**src/rtl/line_fifo_sequencer_if.sv**
```systemverilog
// Bundle of the solver/parser handshake and external FIFO signals seen by
// line_fifo_sequencer. The sequencer sits on the master side; the
// surrounding parser, solver and FIFO sit on the slave side.
interface line_fifo_sequencer_if #(
    parameter int DATA_WIDTH = 16,
    parameter int DEPTH      = 1024,
    parameter int COUNT_W    = $clog2(DEPTH + 1)
);
    logic [1:0]            mode;
    logic                  parse_write;
    logic [DATA_WIDTH-1:0] parse_line;
    logic                  solve_write;
    logic [DATA_WIDTH-1:0] solve_line;
    logic                  solve_req;
    logic                  progress;
    logic                  fifo_full;
    logic                  fifo_empty;
    logic [DATA_WIDTH-1:0] fifo_dout;
    logic                  fifo_wr_en;
    logic [DATA_WIDTH-1:0] fifo_din;
    logic                  fifo_rd_en;
    logic [DATA_WIDTH-1:0] option;
    logic                  option_valid;
    logic [COUNT_W-1:0]    occupancy;
    logic                  pass_done;
    logic [7:0]            pass_count;
    logic                  stalled;
    logic                  overflow;

    modport master (
        input  mode, parse_write, parse_line, solve_write, solve_line,
               solve_req, progress, fifo_full, fifo_empty, fifo_dout,
        output fifo_wr_en, fifo_din, fifo_rd_en, option, option_valid,
               occupancy, pass_done, pass_count, stalled, overflow
    );

    modport slave (
        output mode, parse_write, parse_line, solve_write, solve_line,
               solve_req, progress, fifo_full, fifo_empty, fifo_dout,
        input  fifo_wr_en, fifo_din, fifo_rd_en, option, option_valid,
               occupancy, pass_done, pass_count, stalled, overflow
    );
endinterface

```
**src/rtl/line_fifo_sequencer.sv**
```systemverilog
// Sequences the shared option-line FIFO between the parser and the solver.
// Muxes the two write sources, gates solver reads, tracks occupancy and
// splits solving into passes over the entries present at the start of each
// pass, flagging a stall when a whole pass assigns no new cell.
module line_fifo_sequencer #(
    parameter int DATA_WIDTH = 16,
    parameter int DEPTH      = 1024,
    parameter int COUNT_W    = $clog2(DEPTH + 1)
) (
    input  logic                  clk,
    input  logic                  rst,
    line_fifo_sequencer_if.master bus
);

    typedef enum logic [1:0] {
        IDLE = 2'd0,
        LOAD = 2'd1,
        RUN  = 2'd2,
        DONE = 2'd3
    } state_t;

    state_t                state;
    logic [COUNT_W-1:0]    occupancy_q;
    logic [COUNT_W-1:0]    pass_remaining;
    logic                  progress_seen;
    logic                  option_valid_q;
    logic                  stalled_q;
    logic                  overflow_q;
    logic [7:0]            pass_count_q;
    logic                  sel_write;
    logic [DATA_WIDTH-1:0] sel_line;
    logic                  wr_en;
    logic                  rd_en;
    logic                  pass_end;

    // Pick the write source owning the FIFO in the current top-level mode.
    always_comb begin
        sel_write = 1'b0;
        sel_line  = '0;
        case (bus.mode)
            2'd0: begin
                sel_write = bus.parse_write;
                sel_line  = bus.parse_line;
            end
            2'd1: begin
                sel_write = bus.solve_write;
                sel_line  = bus.solve_line;
            end
            default: begin
                sel_write = 1'b0;
                sel_line  = '0;
            end
        endcase
    end

    assign wr_en    = ~rst & sel_write & ~bus.fifo_full;
    assign rd_en    = ~rst & (state == RUN) & bus.solve_req & ~bus.fifo_empty
                      & (pass_remaining != '0);
    assign pass_end = ~rst & (state == RUN) & (bus.mode == 2'd1)
                      & option_valid_q & (pass_remaining == '0);

    assign bus.fifo_wr_en   = wr_en;
    assign bus.fifo_din     = sel_line;
    assign bus.fifo_rd_en   = rd_en;
    assign bus.option       = bus.fifo_dout;
    assign bus.option_valid = option_valid_q;
    assign bus.occupancy    = occupancy_q;
    assign bus.pass_done    = pass_end;
    assign bus.pass_count   = pass_count_q;
    assign bus.stalled      = stalled_q;
    assign bus.overflow     = overflow_q;

    // Track FIFO occupancy, the read-data valid delay and sticky overflow.
    always_ff @(posedge clk) begin
        if (rst) begin
            occupancy_q    <= '0;
            option_valid_q <= 1'b0;
            overflow_q     <= 1'b0;
        end else begin
            option_valid_q <= rd_en;
            overflow_q     <= overflow_q | (sel_write & bus.fifo_full);
            case ({wr_en, rd_en})
                2'b10:   occupancy_q <= occupancy_q + COUNT_W'(1);
                2'b01:   occupancy_q <= occupancy_q - COUNT_W'(1);
                default: occupancy_q <= occupancy_q;
            endcase
        end
    end

    // Pass sequencing FSM: snapshot occupancy, sweep it, then reload or stop.
    always_ff @(posedge clk) begin
        if (rst || bus.mode != 2'd1) begin
            state          <= IDLE;
            pass_remaining <= '0;
            pass_count_q   <= '0;
            stalled_q      <= 1'b0;
            progress_seen  <= 1'b0;
        end else begin
            case (state)
                IDLE: begin
                    state <= LOAD;
                end
                LOAD: begin
                    pass_remaining <= occupancy_q;
                    progress_seen  <= 1'b0;
                    state          <= (occupancy_q == '0) ? DONE : RUN;
                end
                RUN: begin
                    if (rd_en) begin
                        pass_remaining <= pass_remaining - COUNT_W'(1);
                    end
                    progress_seen <= progress_seen | bus.progress;
                    if (pass_end) begin
                        if (pass_count_q != 8'hFF) begin
                            pass_count_q <= pass_count_q + 8'd1;
                        end
                        if (!(progress_seen || bus.progress)) begin
                            stalled_q <= 1'b1;
                            state     <= DONE;
                        end else begin
                            state <= LOAD;
                        end
                    end
                end
                DONE: begin
                    state <= DONE;
                end
                default: begin
                    state <= IDLE;
                end
            endcase
        end
    end

endmodule

```
**src/flat_wrapper.sv**
```systemverilog
// flat-port wrapper written by rule: the top's interface ports become plain ports
module line_fifo_sequencer_flat 
#(
    parameter int DATA_WIDTH = 16,
    parameter int DEPTH      = 1024,
    parameter int COUNT_W    = $clog2(DEPTH + 1)
)
  (clk, rst, bus_mode, bus_parse_write, bus_parse_line, bus_solve_write, bus_solve_line, bus_solve_req, bus_progress, bus_fifo_full, bus_fifo_empty, bus_fifo_dout, bus_fifo_wr_en, bus_fifo_din, bus_fifo_rd_en, bus_option, bus_option_valid, bus_occupancy, bus_pass_done, bus_pass_count, bus_stalled, bus_overflow);
  line_fifo_sequencer_if #(.DATA_WIDTH(DATA_WIDTH), .DEPTH(DEPTH), .COUNT_W(COUNT_W)) bus_i ();
  input  logic clk;
  input  logic rst;
  input wire logic [$bits(bus_i.mode)-1:0] bus_mode;
  input wire logic [$bits(bus_i.parse_write)-1:0] bus_parse_write;
  input wire logic [$bits(bus_i.parse_line)-1:0] bus_parse_line;
  input wire logic [$bits(bus_i.solve_write)-1:0] bus_solve_write;
  input wire logic [$bits(bus_i.solve_line)-1:0] bus_solve_line;
  input wire logic [$bits(bus_i.solve_req)-1:0] bus_solve_req;
  input wire logic [$bits(bus_i.progress)-1:0] bus_progress;
  input wire logic [$bits(bus_i.fifo_full)-1:0] bus_fifo_full;
  input wire logic [$bits(bus_i.fifo_empty)-1:0] bus_fifo_empty;
  input wire logic [$bits(bus_i.fifo_dout)-1:0] bus_fifo_dout;
  output wire logic [$bits(bus_i.fifo_wr_en)-1:0] bus_fifo_wr_en;
  output wire logic [$bits(bus_i.fifo_din)-1:0] bus_fifo_din;
  output wire logic [$bits(bus_i.fifo_rd_en)-1:0] bus_fifo_rd_en;
  output wire logic [$bits(bus_i.option)-1:0] bus_option;
  output wire logic [$bits(bus_i.option_valid)-1:0] bus_option_valid;
  output wire logic [$bits(bus_i.occupancy)-1:0] bus_occupancy;
  output wire logic [$bits(bus_i.pass_done)-1:0] bus_pass_done;
  output wire logic [$bits(bus_i.pass_count)-1:0] bus_pass_count;
  output wire logic [$bits(bus_i.stalled)-1:0] bus_stalled;
  output wire logic [$bits(bus_i.overflow)-1:0] bus_overflow;
  assign bus_i.mode = bus_mode;
  assign bus_i.parse_write = bus_parse_write;
  assign bus_i.parse_line = bus_parse_line;
  assign bus_i.solve_write = bus_solve_write;
  assign bus_i.solve_line = bus_solve_line;
  assign bus_i.solve_req = bus_solve_req;
  assign bus_i.progress = bus_progress;
  assign bus_i.fifo_full = bus_fifo_full;
  assign bus_i.fifo_empty = bus_fifo_empty;
  assign bus_i.fifo_dout = bus_fifo_dout;
  assign bus_fifo_wr_en = bus_i.fifo_wr_en;
  assign bus_fifo_din = bus_i.fifo_din;
  assign bus_fifo_rd_en = bus_i.fifo_rd_en;
  assign bus_option = bus_i.option;
  assign bus_option_valid = bus_i.option_valid;
  assign bus_occupancy = bus_i.occupancy;
  assign bus_pass_done = bus_i.pass_done;
  assign bus_pass_count = bus_i.pass_count;
  assign bus_stalled = bus_i.stalled;
  assign bus_overflow = bus_i.overflow;
  line_fifo_sequencer #(.DATA_WIDTH(DATA_WIDTH), .DEPTH(DEPTH), .COUNT_W(COUNT_W)) u_core (.clk(clk), .rst(rst), .bus(bus_i));
endmodule
```
**config.mk**
```make
export PLATFORM = ihp-sg13g2
export DESIGN_NAME = line_fifo_sequencer_flat
export DESIGN_NICKNAME = d
export VERILOG_FILES = /design/src/rtl/line_fifo_sequencer_if.sv /design/src/rtl/line_fifo_sequencer.sv /design/src/flat_wrapper.sv
export SDC_FILE = /design/constraint.sdc
export NUM_CORES = 1
export LEC_CHECK = 0
export ABC_AREA = 1
export BUFFER_PORTS_ARGS = -buffer_cell sg13g2_buf_4
export CORE_MARGIN = 20
export CORE_UTILIZATION = 48
export CTS_CLUSTER_DIAMETER = 50
export DETAILED_ROUTE_END_ITERATION = 8
export GPL_ROUTABILITY_DRIVEN = 0
export PLACE_DENSITY = 0.79
export RECOVER_POWER = 50
export SLEW_MARGIN = 20
export SYNTH_ARGS = -nofsm -noshare
export SYNTH_HDL_FRONTEND = slang
export SYNTH_SLANG_ARGS = --single-unit
```
**constraint.sdc**
```tcl
create_clock -name clk -period 2.75 [get_ports clk]
set_input_delay 0.275 -clock clk [delete_from_list [all_inputs] [get_ports clk]]
set_output_delay 0.275 -clock clk [all_outputs]
set_load 0.1 [all_outputs]
```
==> results of run 1 <==
[per-layer routing]
layer | share of wire, % | vias to the layer above | global-route usage (%) | routed length (um)
Metal1 | - | 1360 | - | -
Metal2 | 60 | 1154 | 23.8 | 6540
Metal3 | 36 | 72 | 10.6 | 3860
Metal4 | 4.0 | 0 | 0.747 | 439
Metal5 | 0 | - | 0 | 0
[cells by family after synthesis]
| logic type | count (synthesis) | share of synthesized area [%] |
|---|---|---|
| xor gates and xnor gates | 15 | 4.88 |
| and+or+nand+nor | 135 | 25.9 |
| DFF | 36 | 39.5 |
| buffers and inverters | 82 | 11.5 |
| AOI/OAI and AO/OA | 86 | 18.0 |
| other | 1 | 0.163 |
[worst reg2reg max path: cells and delay by family (launching register included)]
family | cells | stage delay, ns
buf+inv | 1 | 0.24
simple gates | 15 | 1.66
xor+xnor | 1 | 0.15
flops | 1 | 0.21
[cell usage after synthesis, types with 2 or more instances]
master	instances
nor2_1	28
nand3_1	14
inv_1	54
nor2_2	2
nor2b_1	7
nand2_1	49
nand2b_1	2
a21oi_1	30
xnor2_1	15
nor3_2	2
nor2b_2	2
nand3b_1	2
nand4_1	4
nor3_1	12
nand2_2	7
dfrbpq_1	36
a21oi_2	2
inv_2	3
buf_1	23
o21ai_1	51
nor4_1	3
[registers in the layout (all words and copies together) (netlist names)]
signal / count
u_core.bus.stalled: 1
u_core.bus.occupancy: 11
u_core.bus.pass_count: 8
u_core.bus.overflow: 1
u_core.state: 2
u_core.pass_remaining: 11
u_core.bus.option_valid: 1
u_core.progress_seen: 1
[layout make-up]
cell class                 count  area share [%]
multi-input combinational    236            37.6
inverter                      57            5.46
clock buffer                   9            2.26
sequential                    36            30.5
timing repair buffer          98            19.2
clock inverter                 4           0.377
tie                           36            4.52
[how the worst min path moves through the flow]
stage,from,slack (ns),to,cells after the start
6_report,rst,0.22,u_core.bus.occupancy[1],2
5_1_grt,rst,0.20,u_core.bus.occupancy[1],2
4_1_cts,rst,0.21,u_core.bus.occupancy[1],2
3_5_place_dp,u_core.bus.stalled,0.28,u_core.bus.stalled,2
3_3_place_gp,u_core.bus.overflow,0.28,u_core.bus.overflow,2
2_1_floorplan,u_core.pass_remaining[10],0.30,u_core.pass_remaining[10],2
[power groups by stage]
| stage | Sequential (mW) | Combinational (mW) | Clock (mW) |
|---|---|---|---|
| detailed placement | 0.732 | 0.193 | 0 |
| CTS | 0.723 | 0.194 | 0.260 |
| floorplan | 0.746 | 0.149 | 0 |
| global placement | 0.732 | 0.190 | 0 |
| global route | 0.723 | 0.200 | 0.281 |
| finish | 0.723 | 0.187 | 0.256 |
==> run metrics, run 1 <==
status=complete, no violations; Tightest Pin Transition=0.438 ns; Iter 0 DRT Violations=121; commonest non-fill, non-tap cell in the layout=buf_4; clock skew=0.00521 ns; setup TNS=0 ns; reg2reg start=u_core.pass_remaining[1]; number of setup buffers added after CTS=0; post-route ant nets=0; Core ar.=8710 um2; drt pass-1 iters=4; pwr dens=202 nW/um2; Vias=2586; fill count=470; Clock Tree Root=buf_4; Max Clk Rate=422 MHz; clk buf depth=2; Flop pwr share=62.0%; max-fanout violation count=0; die area=18600 um2; fraction of layout cells with a size suffix above 1=17.2%; r2r setup slk=around 0.38 ns; hold_buf cts=0; post-synth cell types=28; Slew HR=slightly above 80%; chip width=136 um; first element of the critical path=u_core.pass_remaining[1]; area used by multi-input combinational logic=2180 um2; PortBufs=82; worst hold margin=0.216 ns; Net Sw Power=0.265 mW; H-tree depth=3; number of global-route vias before repair=2521; min Tclk post-route=2.37 ns; Worst-Skew Late Latency=0.22 ns; Nets=532; DP HPWL=8940 um; Hold Fails Final Rpt=0; combinational power share=~16%; part of the Yosys area used for sequential elements=approximately 40%; DR DRC count=0; count of pins over their slew limit=0; endpoints failing setup=0; initial antenna violation count=0; final core occ=66.4%; mapped cell area=4460 um2; Placed Cells=roughly 460; Total GRT Usage=8.34%; num rows=24; pre-CTS setup slack=between 0.4 and 0.5 ns; Net Sw Frac=a little under a quarter; P_int=approximately 0.9 mW; Overflow after GRT=0; Crit Path Class=reg2reg; Clock Sinks=36; PostCTS Resize Cnt=0; register area=1760 um2; final std cells w/o fill=476; RSZ-0062 raised after global routing=false; slowest stage cell on the critical path=nor4_2; #FFs+latches synth=36; die height=136 um; Leak=~210 nW; first-pass GRT wire length=~17000 um; synth top area cells=dfrbpq_1, o21ai_1, nand2_1; Arr. time, crit path=2.47 ns; n_taps=0; CTS clk-pin slew, worst paths=0.04 ns; Clk pwr share=21.9%; Crit Reg-Reg Endpoint=u_core.bus.occupancy[9]; CTS tree=done; Wirelength per Cell=22.8 um; WP data required=2.85 ns; HP Class=in2reg; crit share post-route=a little under nine tenths; P&R area growth vs syn=29.5%; # diodes=0; max cap viols=0; Initial Utilization=51.2%; slowest stage delay, CP=0.25 ns; Worst Reg-to-Reg Cells=17; maximum vdd drop=2.02 mV; crit-path max FO=8; Post-synth top flop=dfrbpq_1; Warnings, synthesis=1; WP depth=17; Syn Inst Count=355; final worst slack=0.382 ns; maximum number of pins on one net before global-route repair=9; Syn Area/Cell=12.6 um2; crit path launch type=flip-flop; CP Buf/Inv Count=1; top-level I/O count=roughly 120; CTS buffer count=9; design area=5780 um2; Top delay family on crit path=simple AND/OR/NAND/NOR gates; worst path cell trace=nor2_2 -> nand4_1 -> nor4_2 -> nand4_1 -> nand4_1 -> buf_1 -> xnor2_1 -> nor2_1 -> nand3_1 -> nand2_2 -> nand2_2 -> nand2_2 -> nand3_1 -> nand2_1 -> nand2_1 -> nor2b_2 -> nor2b_2; endpoint class of the critical path=flip-flop; total power=1.17 mW; Yosys top cell by area=dfrbpq_1; Post-DP Area=slightly below 6000 um2; Worst Setup EP=u_core.bus.occupancy[9]; drt total wl=10800 um; most frequent cells in the layout=buf_4, inv_1, o21ai_1, nand2_1, buf_1; routed vias/inst=5.43; Synth top area share=roughly two fifths
Power figures use the tool's default switching activity.
==> run 2: changes to the inputs <==
--- a/config.mk
+++ b/config.mk
@@ -12,6 +12,7 @@
 export CTS_CLUSTER_DIAMETER = 50
 export DETAILED_ROUTE_END_ITERATION = 8
 export GPL_ROUTABILITY_DRIVEN = 0
+export MAX_ROUTING_LAYER = Metal4
 export PLACE_DENSITY = 0.79
 export RECOVER_POWER = 50
 export SLEW_MARGIN = 20
==> run 2 against run 1 <==
Flip-flop and latch count unchanged. Clock skew about the same. Register-to-register slack about the same. First-iteration DRC count down 0.83%. Hold slack about the same. Clock-buffer cell count unchanged. Die area unchanged. Non-clock buffer count unchanged. Cell area unchanged. Critical path type unchanged.
==> run metrics, run 2 (synthesis gave the netlist of run 1 again) <==
reg2reg start=u_core.pass_remaining[1]; count of pins over their slew limit=0; endpoint class of the critical path=flip-flop; Tightest Pin Transition=0.442 ns; CTS buffer count=9; crit-path max FO=8; Nets=532; min Tclk post-route=between 2 and 2.5 ns; Slew HR=82.4%; fraction of layout cells with a size suffix above 1=17.2%; CTS clk-pin slew, worst paths=around 0.040 ns; Initial Utilization=between 50% and 60%; commonest non-fill, non-tap cell in the layout=buf_4; HP Class=in2reg; crit share post-route=86.0%; Post-DP Area=5820 um2; top-level I/O count=115; drt total wl=10800 um; chip width=136 um; die area=18600 um2; Wirelength per Cell=22.8 um; die height=136 um; # diodes=0; DR DRC count=0; CTS tree=done; Leak=around 210 nW; Hold Fails Final Rpt=0; first-pass GRT wire length=17100 um; register area=1760 um2; P&R area growth vs syn=29.5%; num rows=24; PortBufs=82; Max Clk Rate=423 MHz; Clock Sinks=36; final std cells w/o fill=roughly 480; Clock Tree Root=buf_4; area used by multi-input combinational logic=2180 um2; routed vias/inst=5.33; crit path launch type=flip-flop; Placed Cells=between 400 and 500; n_taps=0; status=complete, no violations; Arr. time, crit path=between 2 and 2.5 ns; max cap viols=0; design area=5780 um2; drt pass-1 iters=4; number of global-route vias before repair=2513; endpoints failing setup=0; maximum vdd drop=2.04 mV; Worst Hold Path EP=u_core.bus.occupancy[1]; hold path start=rst; most frequent cells in the layout=buf_4, inv_1, o21ai_1, nand2_1, buf_1; final core occ=66.4%; initial antenna violation count=0; PostCTS Resize Cnt=0; setup TNS=0 ns; Crit Reg-Reg Endpoint=u_core.bus.occupancy[9]; H-tree depth=3; number of setup buffers added after CTS=0; DP HPWL=8940 um; Worst Hold Depth=2; hold_buf cts=0; Overflow after GRT=0; post-route ant nets=0; fill count=470; clk buf depth=2; maximum number of pins on one net before global-route repair=9; Vias=approximately 2.5k; max-fanout violation count=0; Core ar.=8710 um2; pwr dens=201 nW/um2; RSZ-0062 raised after global routing=false; Crit Path Class=reg2reg; Worst Reg-to-Reg Cells=17; Total GRT Usage=11.6%; Worst-Skew Late Latency=0.22 ns; Iter 0 DRT Violations=between 100 and 150; clock skew=0.00499 ns; WP data required=approximately 2.9 ns; r2r setup slk=0.38 ns
run 2: cell counts in the layout (fill, tap and decap cells not counted):
No cell type changed its count.
run 2: cell type report:
class / instances / share of cell area [%]
clock inverter: 4 / 0.377
clock buffer: 9 / 2.26
tie: 36 / 4.52
sequential: 36 / 30.5
timing repair buffer: 98 / 19.2
inverter: 57 / 5.46
multi-input combinational: 236 / 37.6
run 2: worst max-delay path, cell delays in order (launching register included):
cell and delay [ns]:
dfrbpq_1 0.21, nor2_2 0.07, nand4_1 0.23, nor4_2 0.25
nand4_1 0.20, nand4_1 0.19, buf_1 0.24, xnor2_1 0.14
nor2_1 0.12, nand3_1 0.12, nand2_2 0.06, nand2_2 0.05
nand2_2 0.04, nand3_1 0.11, nand2_1 0.06, nand2_1 0.05
nor2b_2 0.09, nor2b_2 0.04
run 2: worst max path at each step:
stage	end	slack, ns	startpoint
after floorplan	u_core.bus.occupancy[9]	0.03	bus_mode[0]
after global placement	u_core.bus.occupancy[9]	0.63	u_core.pass_remaining[0]
after detailed placement	u_core.bus.occupancy[9]	0.49	u_core.pass_remaining[1]
after CTS	u_core.bus.occupancy[9]	0.41	u_core.pass_remaining[1]
after global routing	u_core.bus.occupancy[9]	0.14	u_core.pass_remaining[1]
final	u_core.bus.occupancy[9]	0.38	u_core.pass_remaining[1]
run 2: layer usage:
| layer | up-vias | track usage (%) | share of wire [%] | wire length [um] |
|---|---|---|---|---|
| Metal1 | 1365 | - | - | - |
| Metal2 | 1105 | 23.9 | 61 | 6630 |
| Metal3 | 69 | 10.6 | 35 | 3830 |
| Metal4 | 0 | 0.747 | 3.5 | 382 |
| Metal5 | - | - | 0 | 0 |
run 2: metrics by stage:
| step | hold slack, ns | total power [mW] | worst slack, ns |
|---|---|---|---|
| after CTS | 0.209 | 1.18 | 0.411 |
| after floorplan | 0.297 | 0.895 | 0.0289 |
| after detailed placement | 0.282 | 0.925 | 0.486 |
| after global routing | 0.204 | 1.20 | 0.141 |
| final | 0.216 | 1.16 | 0.384 |
| after global placement | 0.278 | 0.922 | 0.635 |
run 2: where the power goes:
| part | switching, mW | internal (mW) |
|---|---|---|
| sequential | 0.00706 | 0.716 |
| clock | 0.127 | 0.124 |
| combinational | 0.127 | 0.0605 |
==> run 3: changes to the inputs <==
--- a/config.mk
+++ b/config.mk
@@ -7,11 +7,13 @@
 export LEC_CHECK = 0
 export ABC_AREA = 1
 export BUFFER_PORTS_ARGS = -buffer_cell sg13g2_buf_4
+export CORE_ASPECT_RATIO = 0.75
 export CORE_MARGIN = 20
 export CORE_UTILIZATION = 48
 export CTS_CLUSTER_DIAMETER = 50
 export DETAILED_ROUTE_END_ITERATION = 8
 export GPL_ROUTABILITY_DRIVEN = 0
+export GPL_TIMING_DRIVEN = 0
 export MAX_ROUTING_LAYER = Metal4
 export PLACE_DENSITY = 0.79
 export RECOVER_POWER = 50
==> run 3 against run 2 <==
Clock-buffer cell count unchanged. Die area increased by 0.43%. Global-route usage increased by 0.63 points. Wire length increased by 9.5%. Setup slack got worse by 0.099 ns. Sequential share of layout area decreased by 1.4 points. Critical endpoint unchanged.
==> run metrics, run 3 (synthesis gave the netlist of run 1 again) <==
Overflow after GRT=0; crit share post-route=89.6%; hold_buf cts=0; Max Clk Rate=406 MHz; Wirelength per Cell=between 20 and 25 um; Flop pwr share=59.7%; Worst Reg-to-Reg Cells=18; DR WL Metal3=6300 um; Leak=203 nW; Core ar.=8800 um2; maximum number of pins on one net before global-route repair=9; most frequent cells in the layout=buf_1, buf_4, inv_1, o21ai_1, nand2_1; Crit Path Class=reg2reg; n_taps=0; Clk pwr share=approximately a fifth; Tightest Pin Transition=0.440 ns; endpoint class of the critical path=flip-flop; number of global-route vias before repair=between 2k and 3k; chip width=~150 um; commonest non-fill, non-tap cell in the layout=buf_1; # diodes=0; status=complete, no violations; HP Class=in2reg; die height=123 um; Iter 0 DRT Violations=122; DRT Metal2 WL=roughly 5400 um; fraction of layout cells with a size suffix above 1=16.0%; P&R area growth vs syn=35.5%; Slew HR=82.5%; Metal4 WL=188 um; register area=1760 um2; count of pins over their slew limit=0; area used by multi-input combinational logic=2170 um2; Clock Sinks=36; PortBufs=98; drt pass-1 iters=4; Net Sw Power=0.304 mW; die area=18700 um2; Total GRT Usage=12.3%; routed vias/inst=5.21; DP HPWL=10000 um; Net Sw Frac=25.1%; Nets=568; number of setup buffers added after CTS=0; drt total wl=between 10000 and 15000 um; CTS clk-pin slew, worst paths=0.05 ns; Worst-Skew Late Latency=0.22 ns; setup TNS=0 ns; max-fanout violation count=0; PostCTS Resize Cnt=0; final worst slack=0.285 ns; post-route ant nets=0; RSZ-0062 raised after global routing=false; Initial Utilization=50.7%; endpoints failing setup=0; pre-CTS setup slack=0.284 ns; min Tclk post-route=approximately 2.5 ns; WP data required=between 2 and 3 ns; crit-path max FO=8; clk buf depth=2; maximum vdd drop=3.24 mV; DR DRC count=0; top-level I/O count=115; Arr. time, crit path=2.57 ns; CTS buffer count=9; first-pass GRT wire length=18700 um; Vias=~2.7k; Clock Tree Root=buf_4; Worst Hold Depth=2; clock skew=0.00745 ns; H-tree depth=3; Hold Fails Final Rpt=0; crit path launch type=flip-flop; max cap viols=0; fill count=470; CTS tree=done; num rows=21; P_int=0.907 mW; initial antenna violation count=0; combinational power share=19.7%; pwr dens=200 nW/um2
[run 3: cell count changes in the layout (fill, tap and decap cells not counted), sizes merged]
| cell | before | now |
|---|---|---|
| buf | 106 | 142 |
[run 3: routing by layer]
layer   GRT usage, %  vias to the layer above  part of all wire (%)
Metal1             -                     1439                     -
Metal2          19.2                     1187                    45
Metal3          16.3                       39                    53
Metal4             0                        0                   1.6
Metal5             -                        -                     0
[run 3: critical path, cell delays in order (launching register included)]
cell and delay, ns:
dfrbpq_1 0.20, nor2_2 0.07, nand4_1 0.26, nor4_2 0.26, nand4_1 0.19, nand4_1 0.18
buf_8 0.12, buf_1 0.20, xnor2_1 0.15, nor2_1 0.10, nand3_1 0.11, nand2_2 0.06
nand2_2 0.05, nand2_2 0.04, nand3_1 0.09, nand2_1 0.05, nand2_1 0.06, nor2b_2 0.10
nor2b_2 0.04
[run 3: final cells by class]
class	count	share of cell area, %
Clock buffer	9	2.16
Timing Repair Buffer	109	19.6
Sequential cell	36	29.2
Tie cell	36	4.32
Buffer	25	3.30
Multi-Input combinational cell	236	35.9
Inverter	57	5.22
Clock inverter	4	0.360
[run 3: power by group through the flow]
stage | Sequential, mW | Combinational, mW | Clock (mW)
final | 0.723 | 0.239 | 0.249
after global routing | 0.723 | 0.253 | 0.276
after CTS | 0.723 | 0.255 | 0.255
after detailed placement | 0.732 | 0.255 | 0
after global placement | 0.731 | 0.249 | 0
after floorplan | 0.746 | 0.149 | 0
[run 3: through the flow]
| step | utilization [%] | instance area, um2 | std cells | hold slack, ns | total power [mW] |
|---|---|---|---|---|---|
| after floorplan | - | 4720 | 390 | 0.297 | 0.895 |
| after global placement | 69.7 | 6140 | 488 | 0.278 | 0.980 |
| after detailed placement | 70.6 | 6220 | 499 | 0.279 | 0.986 |
| after CTS | 72.4 | 6370 | 512 | 0.213 | 1.23 |
| after global routing | 68.7 | 6050 | 512 | 0.202 | 1.25 |
| final | 68.7 | 6050 | 512 | 0.219 | 1.21 |
[run 3: final timing paths]
kind / from / end / slack (ns)
worst max-delay path: u_core.pass_remaining[1] / u_core.bus.occupancy[9] / 0.28
worst min-delay path: rst / u_core.bus.occupancy[10] / 0.22
worst max register to register: u_core.pass_remaining[1] / u_core.bus.occupancy[9] / 0.28
worst min register to register: u_core.bus.stalled / u_core.bus.stalled / 0.28
